## config.mk

```make
export PLATFORM = asap7
export DESIGN_NAME = adma_chn_arb
export DESIGN_NICKNAME = d
export VERILOG_FILES = /design/src/rtl/adma_arb_pkg.sv /design/src/rtl/adma_rr_pick.sv /design/src/rtl/adma_chn_arb.sv
export SDC_FILE = /design/constraint.sdc
export NUM_CORES = 1
export LEC_CHECK = 0
export BUFFER_PORTS_ARGS = -buffer_cell BUFx4_ASAP7_75t_R
export CAP_MARGIN = 10
export CORE_MARGIN = 1.5
export CORE_UTILIZATION = 30
export CORNER = TC
export CTS_BUF_LIST = BUFx8_ASAP7_75t_R
export DETAILED_ROUTE_END_ITERATION = 8
export PLACE_DENSITY = 0.6
export SLEW_MARGIN = 40
export SYNTH_ARGS = -nofsm -noshare
export SYNTH_HDL_FRONTEND = slang
export SYNTH_HIERARCHICAL = 1
export SYNTH_MINIMUM_KEEP_SIZE = 0
export SYNTH_SLANG_ARGS = --single-unit
```

## constraint.sdc

```tcl
# times in ps, capacitances in fF
create_clock -name aclk -period 640 [get_ports aclk]
set_input_delay 64 -clock aclk [delete_from_list [all_inputs] [get_ports aclk]]
set_output_delay 64 -clock aclk [all_outputs]
set_load 1 [all_outputs]
```

## src/rtl/adma_arb_pkg.sv

```systemverilog
// Shared types and helpers for the ADMA channel arbiter.
package adma_arb_pkg;

    typedef enum logic {
        ARB_IDLE = 1'b0,
        ARB_BUSY = 1'b1
    } arb_state_t;

    // Width of a channel id; never narrower than one bit.
    function automatic int chn_id_w(input int n);
        return (n <= 2) ? 1 : $clog2(n);
    endfunction

    // Cyclic increment modulo n; n need not be a power of two.
    function automatic int cyc_inc(input int idx, input int n);
        return (idx + 1 >= n) ? 0 : idx + 1;
    endfunction

endpackage

```

## src/rtl/adma_rr_pick.sv

```systemverilog
// Rotating priority encoder: first set bit of elig at or after start,
// searching cyclically modulo N.
module adma_rr_pick
    import adma_arb_pkg::*;
#(
    parameter int N    = 4,
    parameter int ID_W = chn_id_w(N)
) (
    input  logic [N-1:0]    elig,
    input  logic [ID_W-1:0] start,
    output logic [ID_W-1:0] win,
    output logic            any_vld
);

    // Walk offsets from farthest to nearest so the nearest eligible wins.
    always_comb begin
        win     = '0;
        any_vld = 1'b0;
        for (int i = N - 1; i >= 0; i--) begin
            if (elig[(int'(start) + i) % N]) begin
                win     = ID_W'((int'(start) + i) % N);
                any_vld = 1'b1;
            end
        end
    end

endmodule

```

## src/rtl/adma_chn_arb.sv

```systemverilog
// Weighted round-robin arbiter sharing the AXI master datapath among DMA
// channels. One grant covers one burst; an owner keeps the datapath for up
// to rate+1 consecutive bursts while it keeps requesting.
// Optional watchdog: define ADMA_ARB_TIMEOUT_EN to release a grant that
// sees no burst_done_i for ARB_TIMEOUT busy cycles.
module adma_chn_arb
    import adma_arb_pkg::*;
#(
    parameter int DMA_CHN_NUM   = 4,
    parameter int DMA_CHN_ARB_W = 3,
    parameter int ARB_TIMEOUT   = 1024,
    localparam int CHN_ID_W     = chn_id_w(DMA_CHN_NUM)
) (
    input  logic                     aclk,
    input  logic                     areset,
    input  logic                     dma_en_i,
    input  logic [DMA_CHN_NUM-1:0]   chn_en_i,
    input  logic [DMA_CHN_ARB_W-1:0] chn_arb_rate_i [0:DMA_CHN_NUM-1],
    input  logic [DMA_CHN_NUM-1:0]   req_vld_i,
    output logic [DMA_CHN_NUM-1:0]   req_rdy_o,
    output logic                     gnt_vld_o,
    output logic [CHN_ID_W-1:0]      gnt_chn_id_o,
    input  logic                     burst_done_i,
    output logic                     arb_timeout_o
);

    arb_state_t               state_reg;
    logic [CHN_ID_W-1:0]      rr_ptr_reg;
    logic [CHN_ID_W-1:0]      owner_reg;
    logic [DMA_CHN_ARB_W-1:0] cnt_reg;
    logic                     sticky_reg;
    logic                     gnt_vld_reg;
    logic [DMA_CHN_NUM-1:0]   req_rdy_reg;

    logic [DMA_CHN_NUM-1:0]   elig;
    logic [DMA_CHN_NUM-1:0]   rdy_onehot;
    logic [CHN_ID_W-1:0]      owner_next;
    logic [CHN_ID_W-1:0]      search_start;
    logic [CHN_ID_W-1:0]      pick_win;
    logic [CHN_ID_W-1:0]      grant_id;
    logic                     pick_any;
    logic                     sticky_hit;
    logic                     grant_any;

    genvar gi;
    generate
        for (gi = 0; gi < DMA_CHN_NUM; gi++) begin : g_chn
            assign elig[gi]       = dma_en_i & chn_en_i[gi] & req_vld_i[gi];
            assign rdy_onehot[gi] = (grant_id == CHN_ID_W'(gi));
        end
    endgenerate

    assign owner_next = CHN_ID_W'(cyc_inc(int'(owner_reg), DMA_CHN_NUM));
    // A sticky owner that still requests continues its turn without a search.
    assign sticky_hit   = sticky_reg & elig[owner_reg];
    // A sticky owner that stopped requesting forfeits: search resumes after it.
    assign search_start = sticky_reg ? owner_next : rr_ptr_reg;

    adma_rr_pick #(
        .N    (DMA_CHN_NUM),
        .ID_W (CHN_ID_W)
    ) u_pick (
        .elig    (elig),
        .start   (search_start),
        .win     (pick_win),
        .any_vld (pick_any)
    );

    assign grant_id  = sticky_hit ? owner_reg : pick_win;
    assign grant_any = sticky_hit | pick_any;

`ifdef ADMA_ARB_TIMEOUT_EN
    localparam int TO_W = $clog2(ARB_TIMEOUT + 1);
    logic [TO_W-1:0] busy_cnt_reg;
    logic            timeout_reg;
`endif

    // Arbiter FSM: grant in IDLE, hold ownership in BUSY until the burst ends.
    always_ff @(posedge aclk) begin
        if (areset) begin
            state_reg   <= ARB_IDLE;
            rr_ptr_reg  <= '0;
            owner_reg   <= '0;
            cnt_reg     <= '0;
            sticky_reg  <= 1'b0;
            gnt_vld_reg <= 1'b0;
            req_rdy_reg <= '0;
`ifdef ADMA_ARB_TIMEOUT_EN
            busy_cnt_reg <= '0;
            timeout_reg  <= 1'b0;
`endif
        end else begin
            req_rdy_reg <= '0;
`ifdef ADMA_ARB_TIMEOUT_EN
            timeout_reg <= 1'b0;
`endif
            case (state_reg)
                ARB_IDLE: begin
                    if (!sticky_hit) begin
                        sticky_reg <= 1'b0;
                    end
                    if (grant_any) begin
                        state_reg   <= ARB_BUSY;
                        req_rdy_reg <= rdy_onehot;
                        gnt_vld_reg <= 1'b1;
                        owner_reg   <= grant_id;
                        // A continuing owner keeps its remaining burst budget.
                        if (!sticky_hit) begin
                            cnt_reg <= chn_arb_rate_i[pick_win];
                        end
`ifdef ADMA_ARB_TIMEOUT_EN
                        busy_cnt_reg <= '0;
`endif
                    end
                end
                ARB_BUSY: begin
                    if (burst_done_i) begin
                        state_reg   <= ARB_IDLE;
                        gnt_vld_reg <= 1'b0;
                        if (cnt_reg == '0) begin
                            sticky_reg <= 1'b0;
                            rr_ptr_reg <= owner_next;
                        end else begin
                            cnt_reg    <= cnt_reg - 1'b1;
                            sticky_reg <= 1'b1;
                        end
                    end
`ifdef ADMA_ARB_TIMEOUT_EN
                    else if (busy_cnt_reg == TO_W'(ARB_TIMEOUT - 1)) begin
                        state_reg   <= ARB_IDLE;
                        gnt_vld_reg <= 1'b0;
                        timeout_reg <= 1'b1;
                        sticky_reg  <= 1'b0;
                        rr_ptr_reg  <= owner_next;
                    end else begin
                        busy_cnt_reg <= busy_cnt_reg + 1'b1;
                    end
`endif
                end
                default: state_reg <= ARB_IDLE;
            endcase
        end
    end

    assign req_rdy_o    = req_rdy_reg;
    assign gnt_vld_o    = gnt_vld_reg;
    assign gnt_chn_id_o = owner_reg;

`ifdef ADMA_ARB_TIMEOUT_EN
    assign arb_timeout_o = timeout_reg;
`else
    // No watchdog: ownership lasts until burst_done_i; output is constant 0.
    assign arb_timeout_o = (ARB_TIMEOUT < 0);
`endif

endmodule

```

[Word-level counts from Yosys, hierarchy flattened]
Cells that the tools add are included.
Storage, ports and cells
  register bits: 14
  word-level logic and storage cells: 95
  output and inout bits: 8
  input port bits: 24
Cells by class
  reduce and logical (&&, ||, !) cells: 11
  bitwise logic cells: 16
  $add $sub $neg: 5
  equal/unequal tests: 7
  muxes and demuxes: 42
  order comparisons: 7
Operators by type and width (count)
  1-bit 2-to-1 mux: 19
  3-bit 2-to-1 mux: 6
  2-bit 2-to-1 mux: 7
  3-bit by 4-bit < comparator with 1-bit output (second input constant): 3
  1-bit binary-select mux with 2-bit select: 5
  1-bit AND: 9
  2-bit inequality test (second input constant): 4
  3-bit binary-select mux with 2-bit select: 1
  3-bit greater-or-equal comparator (second input constant): 2
  2-bit by 3-bit < comparator with 1-bit output (second input constant): 2
  1-bit case mux with 2 select lines: 3
  3-bit case mux with 2 select lines: 1
  2-bit AND reduction: 3
  2-bit OR reduction: 3
  2-bit adder (second input constant): 2
  2-bit equality test (second input constant): 2
  4-bit AND reduction: 1
  2-bit by 1-bit adder with 3-bit output (second input constant): 1
  1-bit AND (first input constant): 3
  3-bit logical NOT: 1
  2-bit inverter with 3-bit output: 1
  3-bit AND reduction: 1
  3-bit OR reduction: 1
  3-bit by 1-bit subtractor with 3-bit output (second input constant): 1
  5 further kinds: 6

[Logic depth before layout (Yosys ltp)]
Gate-level depths: netlist of the first run.
  depth after elaboration: 21
  gate-level depth with buffers: 12

[Cells and area by module]
The synthesis of the first run kept the hierarchy.
Modules (own cells, without submodules)
  adma_chn_arb: area each 14.274 µm², cells each 119, sequential area each 4.082 µm², instances 1
  adma_rr_pick: area each 1.283 µm², cells each 14, sequential area each 0.000 µm², instances 1

[Worst setup path before layout of the first run]
No wires, ideal clock.
  path type: register to register
  start point: reg owner_reg[0] (netlist: gnt_chn_id_o[0])
  end point: reg cnt_reg[2]
  library setup time: 6.3 ps
  data arrival time: 354.9 ps
  path buffers: 2
  cell stages (with the launch flop): 13
  path slack: 278.8 ps
  clock period less this slack: 361.2 ps
  path through: DFFHQNx1 > BUFx6f > XOR2x2 > OA21x2 > AO21x1 > AOI21x1 > OA22x2 > BUFx2 > INVx1 > AO21x1 > OR2x2 > OA211x2 > AO32x1
On the way
  cells in the longest elaborated chain, start to end: 19
  elaborated cells between the ends (all ways): 40
RTL lines
  start, declared: RTL line adma_chn_arb.sv:29  | logic [CHN_ID_W-1:0] owner_reg;
  start signal, assigned: RTL line adma_chn_arb.sv:106  | owner_reg <= grant_id;
  2-bit by 1-bit adder with 3-bit output *: RTL line adma_arb_pkg.sv:16  | return (idx + 1 >= n) ? 0 : idx + 1;
  3-bit greater-or-equal comparator: RTL line adma_arb_pkg.sv:16
  2-bit 2-to-1 mux *: RTL line adma_arb_pkg.sv:16
  2-bit 2-to-1 mux *: RTL line adma_chn_arb.sv:57  | assign search_start = sticky_reg ? owner_next : rr_ptr_reg;
  named net search_start[1]: RTL line adma_chn_arb.sv:38  | logic [CHN_ID_W-1:0] search_start;
  2-bit adder: RTL line adma_rr_pick.sv:20, adma_rr_pick.sv:21
  1-bit binary-select mux with 2-bit select: RTL line adma_rr_pick.sv:20  | if (elig[(int'(start) + i) % N]) begin
  1-bit 2-to-1 mux (implied by the code) (2 in a row): RTL line adma_rr_pick.sv:20
  2-bit 2-to-1 mux (3 in a row): RTL line adma_rr_pick.sv:20
  2-bit 2-to-1 mux *: RTL line adma_rr_pick.sv:20
  named net pick_win[1]: RTL line adma_chn_arb.sv:39  | logic [CHN_ID_W-1:0] pick_win;
  2-bit inverter with 3-bit output (implied by the code) *: RTL line adma_chn_arb.sv:109  | cnt_reg <= chn_arb_rate_i[pick_win];
  3-bit binary-select mux with 2-bit select *: RTL line adma_chn_arb.sv:109
  3-bit 2-to-1 mux (implied by the code) * (2 in a row): RTL line adma_chn_arb.sv:109
  3-bit 2-to-1 mux *: RTL line adma_chn_arb.sv:108  | if (!sticky_hit) begin
  3-bit 2-to-1 mux *: RTL line adma_chn_arb.sv:102  | if (grant_any) begin
  3-bit case mux with 2 select lines *: RTL line adma_chn_arb.sv:97  | case (state_reg)
  end signal, assigned: RTL line adma_chn_arb.sv:109
  end signal, assigned: RTL line adma_chn_arb.sv:124  | cnt_reg <= cnt_reg - 1'b1;
  end, declared: RTL line adma_chn_arb.sv:30  | logic [DMA_CHN_ARB_W-1:0] cnt_reg;
The timed path passes the listed nets; every way through them passes the cells marked *. The select of a mux whose other input is x is not followed.
A chain may end at the register's enable or synchronous reset.

[Worst setup path in the final report of the first run]
Ends and elaborated chain as after synthesis.

==> summary.md, run 1 <==
| Metric | Value |
|---|---|
| Setup repair after global routing missed its margin | `no` |
| Maximum number of buffers from clock root to sink | `2` |
| Ys flop type | `DFFHQNx1` |
| Final Slew Violations | `0` |
| Critical Path Sink | `cnt_reg[2]$_SDFFE_PP0P_` |
| Wire length on M2 | `108 um` |
| Worst clock skew on the final layout | `1.03 ps` |
| Die height | `10.2 um` |
| Cells on worst reg2reg path | `10` |
| Total number of placement rows | `26` |
| Summed negative setup slack over all endpoints | `0 ps` |
| Reg-to-reg startpoint | `gnt_chn_id_o[0]$_SDFFE_PP0P_` |
| Total Routed Length | `314 um` |
| Placed cell area | `19.3 um2` |
| Number of flip-flops and latches in the synthesized netlist | `14` |
| Sum of M4 wire segment lengths after detailed routing | `25 um` |
| CTS Buf Count | `3` |
| Count of unresolved DRC violations after routing | `0` |
| Count of input and output buffers | `30` |
| Final-report hold violation count | `0` |
| Initial DRC Count | `15` |
| Clock tree from TritonCTS | `built` |
| Type of element launching the critical path | `flip-flop` |
| Critical-path cell list | `XOR2x2, OA21x2, AO21x1, AOI21x1, OA22x2, AND2x2, AO21x1, OR2x2, OA211x2, AO32x1` |
| Combined area of the multi-input logic cells | `9.71 um2` |
| Worst hold-check path type | `in -> reg` |
| Worst slew margin | `72.4%` |
| Syn Inst Count | `133` |
| Unique masters post-synth | `30` |
| Area occupied by registers | `4.08 um2` |
| Post-route cell area | `20.0 um2` |
| Finished Layout Cells | `212` |
| Number of filler cells placed in the layout | `265` |
| # Max-Cap Violations | `0` |
| Placed Cells | `208` |
| Buffer cell driving the clock tree root | `BUFx8` |
| Die extent in x | `10.2 um` |
| Hold-fix buffer count after cts | `0` |
| Leakage Power | `18.4 nW` |
| Number of flip-flops under the largest register name | `4` |
| Required @ worst endpoint | `679 ps` |
| Number of sinks on the clock net | `14` |
| Number of gates resized after cts | `0` |
| Max Clock Freq | `2600 MHz` |
| Sum of net half-perimeters after detailed placement | `269 um` |
| Per-cell routed wire length | `1.48 um` |
| Slew at the pin closest to its max-slew limit | `88.2 ps` |
| Worst reg2reg endpoint | `cnt_reg[2]$_SDFFE_PP0P_` |
| Worst Path Arrival | `424 ps` |
| M3 routed WL | `151 um` |
| Warning count from the yosys run | `33` |
| Proportion of layout cells with a drive suffix above 1 | `51.9%` |
| Post-Syn Area | `15.6 um2` |
| Aggregate global-route resource usage | `3.93%` |
| H-tree depth reported by CTS | `1` |
| Largest fanout on the critical path | `11` |
| Maximum number of pins on one net before global-route repair | `13` |
| Pwr Density | `4310 mW/mm2` |
| Worst Min Path Start | `areset` |
| Crit path time final | `385 ps` |
| Total Nets Final | `185` |
| CORE AREA | `50.4 um2` |
| Result of the run | `finished, final reports clean` |
| Effective utilization at floorplan | `30.9%` |
| Total of endpoints with negative setup slack in the final report | `0` |
| Share of the core filled with cells | `39.7%` |
| Signed area change from the synthesized netlist to the final layout | `28.8%` |
| Count of vias placed by the detailed router | `1194` |
| Clock transition at the registers of the reported paths | `13 ps` |
| Net count after synthesis | `157` |
| Maximum vdd ir drop | `0.000871 V` |
| Wire length of the first global-routing pass | `514 um` |
| Sequential fraction of the synthesis area | `26.2%` |
| Final worst-path cycle share | `60.2%` |
| Proportion of synthesized flip-flops having asynchronous set or reset | `0%` |
| Endpoint class of the critical path | `flip-flop` |
| Number of global-route vias before repair | `1155` |
| Number of buffers added for setup after CTS | `0` |
| Delay of the slowest cell on the worst path | `84 ps` |
| Antenna diode instance count | `0` |
| Antenna violation net count after detailed routing | `0` |
| Via density per instance | `5.63` |
| Crit path max-delay cell type | `DFFHQNx1` |
| Weighted congestion at the end of routability-driven global placement | `0.474` |
| Die Footprint | `104 um2` |
| Skew-Pair Late Insertion Delay | `43 ps` |
| Worst Setup Path Type | `reg -> reg` |
| Overflow left after global routing | `0` |
| Crit path from | `gnt_chn_id_o[0]$_SDFFE_PP0P_` |
| Slack of the worst reg-to-reg path | `255 ps` |
| Most frequent cell on the critical path | `AO21x1` |
| DRT Pass-1 Iters | `3` |
| Count of boundary I/O pins | `32` |
| Syn Area/Cell | `0.117 um2` |
cells in the final DEF (no fill, tap or decap), types with 2 or more instances in the layout:
master,synthesis,layout
NAND3x1,2,2
INVx1,17,17
NOR2x1,5,5
OA211x2,8,8
AND3x1,4,4
AND3x2,8,8
INVx2,3,3
OAI21x1,2,2
AND2x2,6,6
BUFx8,0,4
OA21x2,12,12
AOI211x1,2,2
AO21x1,9,9
NAND2x1,12,12
OR2x2,5,5
AOI21x1,5,5
DFFHQNx1,14,14
BUFx4,0,30
cells in the mapped netlist, drive strengths merged, types with 2 or more instances:
| cell type | number | area, um2 |
|---|---|---|
| INV | 20 | 0.919 |
| OR2 | 6 | 0.554 |
| OAI21 | 2 | 0.233 |
| NAND3 | 2 | 0.321 |
| NAND2 | 13 | 1.20 |
| AND2 | 6 | 0.525 |
| OA211 | 8 | 0.933 |
| DFFHQN | 14 | 4.08 |
| NOR2 | 5 | 0.437 |
| AND3 | 12 | 1.17 |
| OA21 | 12 | 1.22 |
| BUF | 7 | 0.802 |
| AOI21 | 5 | 0.583 |
| AOI211 | 2 | 0.350 |
| AO21 | 9 | 0.787 |
critical path, delay by kind of cell, from the launching register on:
kind,cells,cell delay [ps]
AO/OA/AOI/OAI,7,193
XOR/XNOR,1,51
flip-flops,1,84
AND/OR/NAND/NOR,2,52
cell families (layout without fill, tap and decap cells):
logic type      count (synthesis)  in the layout  synth area share, %
simple gates                   48             48                 30.8
compound gates                 42             42                 30.6
buf+inv                        27             54                 11.1
flops                          14             14                 26.2
other cells                     1              1                0.281
xor+xnor                        1              1                 1.03
per-stage QoR:
stage / hold WS [ps] / setup slack, ps / power [W]
2_1_floorplan: 56.6 / 279 / 0.0000513
3_3_place_gp: 58.1 / 264 / 0.0000567
3_5_place_dp: 59.3 / 256 / 0.0000570
4_1_cts: 42.1 / 254 / 0.0000868
5_1_grt: 42.8 / 244 / 0.0000890
6_report: 42.3 / 255 / 0.0000864
area by class of cell:
cell class                 count  area share (%)
multi-input combinational     91            48.5
sequential                    14            20.4
timing repair buffer          30            15.3
tap                           52            7.57
inverter                      20            4.59
clock buffer                   4            3.49
tie                            1           0.218
metal layers:
layer	vias to the layer above	GRT usage [%]	share of wire (%)
M7	-	0	0
M4	22	1.31	8.0
M6	0	0	0
M3	62	7.59	48
M5	0	2.89	8.6
M2	607	7.54	34
M1	503	-	-
power breakdown:
part	total [W]	leakage [nW]	internal [W]	switching, W
clock network	0.0000302	0.955	0.0000211	0.00000915
registers	0.0000317	3.11	0.0000291	0.00000268
logic	0.0000244	14.4	0.0000140	0.0000104
total	0.0000864	18.4	0.0000642	0.0000222
worst min path at each step:
| stage | endpoint | depth (start not counted) |
|---|---|---|
| floorplan | gnt_vld_o$_SDFFE_PP0P_ | 1 |
| global placement | gnt_vld_o$_SDFFE_PP0P_ | 1 |
| detailed placement | gnt_vld_o$_SDFFE_PP0P_ | 1 |
| CTS | gnt_chn_id_o[1]$_SDFFE_PP0P_ | 2 |
| global route | gnt_chn_id_o[0]$_SDFFE_PP0P_ | 2 |
| finish | gnt_chn_id_o[1]$_SDFFE_PP0P_ | 2 |
Note: power is estimated with default switching activity, not from simulation.
==> run 2: changes to the inputs <==
--- a/config.mk
+++ b/config.mk
@@ -12,7 +12,7 @@
 export CORNER = TC
 export CTS_BUF_LIST = BUFx8_ASAP7_75t_R
 export DETAILED_ROUTE_END_ITERATION = 8
-export PLACE_DENSITY = 0.6
+export PLACE_DENSITY = 0.61
 export SLEW_MARGIN = 40
 export SYNTH_ARGS = -nofsm -noshare
 export SYNTH_HDL_FRONTEND = slang
==> constraint.sdc (replaced) <==
# times in ps, capacitances in fF
create_clock -name aclk -period 338 [get_ports aclk]
set_input_delay 33.8 -clock aclk [delete_from_list [all_inputs] [get_ports aclk]]
set_output_delay 33.8 -clock aclk [all_outputs]
set_load 1 [all_outputs]
==> summary.md, run 2 (synthesis results as in run 1) <==
| Metric | Value |
|---|---|
| Result of the run | `finished, final reports clean` |
| Leakage Power | `19.8 nW` |
| Sum of net half-perimeters after detailed placement | `257 um` |
| Via density per instance | `5.63` |
| Post-route total power | `0.000166 W` |
| Count of unresolved DRC violations after routing | `0` |
| Buffer cell driving the clock tree root | `BUFx8` |
| Worst slack on hold paths | `13.6 ps` |
| Share of the core filled with cells | `41.2%` |
| Count of vias placed by the detailed router | `1232` |
| Worst hold-check path type | `in -> reg` |
| Worst Path Arrival | `375 ps` |
| Count of boundary I/O pins | `32` |
| Slew at the pin closest to its max-slew limit | `84.0 ps` |
| Worst Setup Path Type | `reg -> reg` |
| Weighted congestion at the end of routability-driven global placement | `0.479` |
| Worst slew margin | `73.8%` |
| Final-report hold violation count | `0` |
| Largest fanout on the critical path | `7` |
| Pwr Density | `7990 mW/mm2` |
| Clock share of power | `34.4%` |
| Maximum number of pins on one net before global-route repair | `13` |
| Total Nets Final | `192` |
| Initial DRC Count | `17` |
| Crit path max-delay cell type | `DFFHQNx1` |
| Worst Path Buf+Inv | `0` |
| Maximum number of buffers from clock root to sink | `2` |
| Total number of placement rows | `26` |
| Reg-to-reg startpoint | `gnt_chn_id_o[0]$_SDFFE_PP0P_` |
| Number of flip-flops under the largest register name | `4` |
| Worst Min Path Start | `areset` |
| Proportion of layout cells with a drive suffix above 1 | `55.1%` |
| Hold-fix buffer count after cts | `0` |
| Clock tree from TritonCTS | `built` |
| Cell type group with the largest total delay on the critical path | `compound AO/OA/AOI/OAI gates` |
| Cell internal pwr | `0.000123 W` |
| Final Slew Violations | `0` |
| Cells on worst reg2reg path | `10` |
| Die extent in x | `10.2 um` |
| Fin worst setup slack | `3.02 ps` |
| Worst slack at placement | `-1.34 ps` |
| Maximum vdd ir drop | `0.00190 V` |
| Critical-path cell list | `XOR2x2, OA21x2, AO21x1, AOI21x1, OA22x2, AND2x2, AO21x1, OR2x2, OA211x2, AO32x1` |
| Crit path time final | `335 ps` |
| Per-cell routed wire length | `1.44 um` |
| Overflow left after global routing | `0` |
| Endpoint class of the critical path | `flip-flop` |
| Final worst-path cycle share | `99.1%` |
| H-tree depth reported by CTS | `1` |
| Signed area change from the synthesized netlist to the final layout | `33.6%` |
| Logic pwr share | `30.1%` |
| Total of endpoints with negative setup slack in the final report | `0` |
| CTS Buf Count | `3` |
| Total Routed Length | `315 um` |
| Delay of the slowest cell on the worst path | `55 ps` |
| Slack of the worst reg-to-reg path | `3 ps` |
| Count of input and output buffers | `30` |
| Wire length of the first global-routing pass | `521 um` |
| Clock transition at the registers of the reported paths | `13 ps` |
| Antenna diode instance count | `0` |
| Number of sinks on the clock net | `14` |
| Net switching power | `0.0000428 W` |
| Hold Path Cell Cnt | `2` |
| Worst reg2reg endpoint | `cnt_reg[2]$_SDFFE_PP0P_` |
| Most frequent cell on the critical path | `AO21x1` |
| DRT Pass-1 Iters | `3` |
| Number of filler cells placed in the layout | `260` |
| CORE AREA | `50.4 um2` |
| Worst clock skew on the final layout | `1.05 ps` |
| Max Clock Freq | `2990 MHz` |
| Antenna violation net count after detailed routing | `0` |
| Die height | `10.2 um` |
| Effective utilization at floorplan | `30.9%` |
| Most common library cell in the layout ignoring fill and taps | `BUFx4` |
| Commonest cells after routing, fill and taps aside | `BUFx4, INVx1, DFFHQNx1, NAND2x1, OA21x2` |
| Setup repair after global routing missed its margin | `yes` |
| Die Footprint | `104 um2` |
| Required @ worst endpoint | `378 ps` |
| Skew-Pair Late Insertion Delay | `43 ps` |
| Summed negative setup slack over all endpoints | `0 ps` |
| Number of global-route vias before repair | `1222` |
| # Max-Cap Violations | `0` |
| Net switching share of the total power | `25.7%` |
| Min-Delay Endpoint | `gnt_chn_id_o[0]$_SDFFE_PP0P_` |
| Portion of total power attributed to sequential cells | `35.5%` |
| Type of element launching the critical path | `flip-flop` |
| Aggregate global-route resource usage | `3.91%` |
## run 2: metrics by stage
step	area, um2	instances
6_report	20.8	219
2_1_floorplan	15.7	133
3_5_place_dp	19.8	212
3_3_place_gp	19.8	212
5_1_grt	20.8	219
4_1_cts	20.7	218
## run 2: how the worst max path moves through the flow
stage	slack (ps)	depth (start not counted)	startpoint	endpoint
detailed placement	-1	10	gnt_chn_id_o[1]$_SDFFE_PP0P_	cnt_reg[2]$_SDFFE_PP0P_
finish	3	10	gnt_chn_id_o[0]$_SDFFE_PP0P_	cnt_reg[2]$_SDFFE_PP0P_
global placement	5	10	gnt_chn_id_o[1]$_SDFFE_PP0P_	cnt_reg[2]$_SDFFE_PP0P_
global route	-5	10	gnt_chn_id_o[0]$_SDFFE_PP0P_	cnt_reg[2]$_SDFFE_PP0P_
floorplan	-6	12	gnt_chn_id_o[1]$_SDFFE_PP0P_	cnt_reg[1]$_SDFFE_PP0P_
CTS	2	10	gnt_chn_id_o[1]$_SDFFE_PP0P_	cnt_reg[2]$_SDFFE_PP0P_
## run 2: repair_timing
action | in CTS | in global routing
pin swaps | 2 | 3
endpoints found under the setup margin | 1 | 3
resized for setup | 0 | 1
gates cloned | 1 | 0
setup buffers | 1 | 1
## run 2: power by group through the flow
stage | Combinational [W] | Clock [W] | Sequential, W
2_1_floorplan | 0.0000388 | 0 | 0.0000591
3_3_place_gp | 0.0000483 | 0 | 0.0000603
3_5_place_dp | 0.0000486 | 0 | 0.0000603
4_1_cts | 0.0000499 | 0.0000581 | 0.0000590
5_1_grt | 0.0000523 | 0.0000599 | 0.0000593
6_report | 0.0000500 | 0.0000572 | 0.0000590
## run 2: final cells by class
| class | count | area [um2] | share of cell area [%] |
|---|---|---|---|
| Timing Repair Buffer | 36 | 3.59 | 17.3 |
| Multi-Input combinational cell | 92 | 9.91 | 47.7 |
| Tie cell | 1 | 0.0437 | 0.210 |
| Clock buffer | 4 | 0.700 | 3.37 |
| Sequential cell | 14 | 4.08 | 19.6 |
| Tap cell | 52 | 1.52 | 7.29 |
| Inverter | 20 | 0.948 | 4.56 |
## run 2: layer usage
layer | routed length, um | track usage (%)
M5 | 25 | 2.15
M4 | 29 | 1.91
M3 | 145 | 7.71
M6 | 0 | 0
M2 | 115 | 7.39
M7 | 0 | 0
## run 2: worst reg2reg max path, delay by kind of cell, from the launching register on
kind / cells / stage delay (ps)
and+or+nand+nor: 2 / 48
DFF: 1 / 55
xor gates and xnor gates: 1 / 40
AOI/OAI and AO/OA: 7 / 189
==> run 3: changes to the inputs <==
--- a/config.mk
+++ b/config.mk
@@ -12,6 +12,7 @@
 export CORNER = TC
 export CTS_BUF_LIST = BUFx8_ASAP7_75t_R
 export DETAILED_ROUTE_END_ITERATION = 8
+export GPL_TIMING_DRIVEN = 0
 export PLACE_DENSITY = 0.61
 export SLEW_MARGIN = 40
 export SYNTH_ARGS = -nofsm -noshare
==> constraint.sdc (replaced) <==
# times in ps, capacitances in fF
create_clock -name aclk -period 272 [get_ports aclk]
set_input_delay 27.2 -clock aclk [delete_from_list [all_inputs] [get_ports aclk]]
set_output_delay 27.2 -clock aclk [all_outputs]
set_load 1 [all_outputs]
==> summary.md, run 3 (synthesis results as in run 1) <==
| Metric | Value |
|---|---|
| Overflow left after global routing | `0` |
| Hold Path Cell Cnt | `2` |
| Summed negative setup slack over all endpoints | `-397 ps` |
| Critical-path cell list | `NAND2x1, OA21x2, AO21x1, AOI21x1, OA22x2, BUFx6f, AND2x4, AO21x1, OR2x2, OA211x2, OA21x2` |
| Placed Cells | `214` |
| Cell type group with the largest total delay on the critical path | `compound AO/OA/AOI/OAI gates` |
| DRT Pass-1 Iters | `4` |
| Worst Path Buf+Inv | `1` |
| Sum of M4 wire segment lengths after detailed routing | `33 um` |
| Required @ worst endpoint | `312 ps` |
| Finished Layout Cells | `223` |
| Weighted congestion at the end of routability-driven global placement | `0.472` |
| Worst slew margin | `79.6%` |
| Die Footprint | `104 um2` |
| Most common library cell in the layout ignoring fill and taps | `BUFx4` |
| Worst Setup Path Type | `reg -> reg` |
| Min-Delay Endpoint | `gnt_chn_id_o[1]$_SDFFE_PP0P_` |
| Failing checks | `negative setup slack` |
| Final Slew Violations | `0` |
| Die height | `10.2 um` |
| Maximum vdd ir drop | `0.00226 V` |
| Count of input and output buffers | `29` |
| Crit path max-delay cell type | `DFFHQNx1` |
| Largest fanout on the critical path | `8` |
| Via density per instance | `5.50` |
| Per-cell routed wire length | `1.47 um` |
| Proportion of layout cells with a drive suffix above 1 | `57.3%` |
| Antenna violation net count after detailed routing | `0` |
| Result of the run | `finished, violations left` |
| Aggregate global-route resource usage | `4.18%` |
| H-tree depth reported by CTS | `1` |
| Number of sinks on the clock net | `14` |
| Delay of the slowest cell on the worst path | `73 ps` |
| M3 routed WL | `162 um` |
| Worst reg2reg endpoint | `cnt_reg[1]$_SDFFE_PP0P_` |
| Maximum number of buffers from clock root to sink | `2` |
| Total Routed Length | `327 um` |
| Max Clock Freq | `2970 MHz` |
| Type of element launching the critical path | `flip-flop` |
| Total of endpoints with negative setup slack in the final report | `8` |
| Signed area change from the synthesized netlist to the final layout | `37.9%` |
| Antenna diode instance count | `0` |
| Slew at the pin closest to its max-slew limit | `65.3 ps` |
| Worst slack at placement | `-84.2 ps` |
| Cells on worst reg2reg path | `11` |
| Hold-fix buffer count after cts | `0` |
| Die extent in x | `10.2 um` |
| Final-report hold violation count | `0` |
| Endpoint class of the critical path | `flip-flop` |
| Skew-Pair Late Insertion Delay | `43 ps` |
| Clock transition at the registers of the reported paths | `13 ps` |
| Count of unresolved DRC violations after routing | `0` |
| Worst clock skew on the final layout | `1.35 ps` |
| Wire length of the first global-routing pass | `538 um` |
| Effective utilization at floorplan | `30.9%` |
| CORE AREA | `50.4 um2` |
| CTS Buf Count | `3` |
| Leakage Power | `21.2 nW` |
| Fin worst setup slack | `-65.0 ps` |
| Buffer cell driving the clock tree root | `BUFx8` |
| # Max-Cap Violations | `0` |
| Worst Min Path Start | `areset` |
| Worst hold-check path type | `in -> reg` |
| Total Nets Final | `196` |
| Reg-to-reg startpoint | `sticky_reg$_SDFFE_PP0P_` |
| Count of vias placed by the detailed router | `1227` |
| Wire length on M2 | `112 um` |
| Number of global-route vias before repair | `1217` |
| Commonest cells after routing, fill and taps aside | `BUFx4, INVx1, DFFHQNx1, OA21x2, NAND2x1` |
| Worst Path Arrival | `377 ps` |
| Pwr Density | `9850 mW/mm2` |
| Initial DRC Count | `26` |
| Total number of placement rows | `26` |
| Setup repair after global routing missed its margin | `yes` |
| Number of flip-flops under the largest register name | `4` |
| Maximum number of pins on one net before global-route repair | `11` |
| Sum of net half-perimeters after detailed placement | `278 um` |
| Slack of the worst reg-to-reg path | `-65 ps` |
| Count of boundary I/O pins | `32` |
| Crit path time final | `337 ps` |
| Clock tree from TritonCTS | `built` |
| Final worst-path cycle share | `124%` |
[run 3: changes by cell type in the layout (fill, tap and decap cells not counted), sizes merged]
cell | before | now
OA22 | 2 | 1
BUF | 40 | 45
[run 3: cell type report]
class / count / area, um2
buffer: 5 / 0.583
clock buffer: 4 / 0.700
fill: 277 / 29.0
inverter: 20 / 0.948
multi-input combinational: 91 / 9.89
sequential: 14 / 4.08
tap: 52 / 1.52
tie: 1 / 0.0437
timing repair buffer: 36 / 3.69
[run 3: worst max path at each step]
stage	start	end	cells past startpoint
global route	gnt_chn_id_o[0]$_SDFFE_PP0P_	cnt_reg[1]$_SDFFE_PP0P_	11
CTS	gnt_chn_id_o[0]$_SDFFE_PP0P_	cnt_reg[1]$_SDFFE_PP0P_	12
global placement	gnt_chn_id_o[1]$_SDFFE_PP0P_	cnt_reg[1]$_SDFFE_PP0P_	12
finish	sticky_reg$_SDFFE_PP0P_	cnt_reg[1]$_SDFFE_PP0P_	11
floorplan	gnt_chn_id_o[1]$_SDFFE_PP0P_	cnt_reg[1]$_SDFFE_PP0P_	12
detailed placement	gnt_chn_id_o[0]$_SDFFE_PP0P_	cnt_reg[1]$_SDFFE_PP0P_	12
[run 3: layer usage]
layer,share of wire (%),global-route usage (%)
M2,34,7.75
M7,0,0
M6,0,0
M4,10,1.95
M5,5.5,2.31
M3,50,8.42
[run 3: worst register-to-register path, delay by kind of cell, from the launching register on]
kind            cells  stage delay [ps]
simple gates        3               65
compound gates      7              174
flops               1               73
buf+inv             1               22
[run 3: stage by stage]
stage | instance area, um2 | util [%] | total power (W) | hold slack [ps]
finish | 21.4 | 42.5 | 0.000211 | 5.22
floorplan | 15.7 | - | 0.000122 | 48.0
global route | 21.4 | 42.5 | 0.000217 | 6.67
global placement | 20.2 | 40.0 | 0.000137 | 51.0
detailed placement | 20.2 | 40.0 | 0.000138 | 52.3
CTS | 21.4 | 42.4 | 0.000209 | 5.18
[run 3: timing repair]
item,4_1_cts,5_1_grt
setup buffers,5,2
setup endpoints to repair,7,9
pin swaps,2,3
gates resized for setup,2,3
[run 3: power by group]
group	switching, W	internal [W]
clock	0.0000212	0.0000496
sequential	0.00000394	0.0000684
combinational	0.0000294	0.0000387
total	0.0000545	0.000157
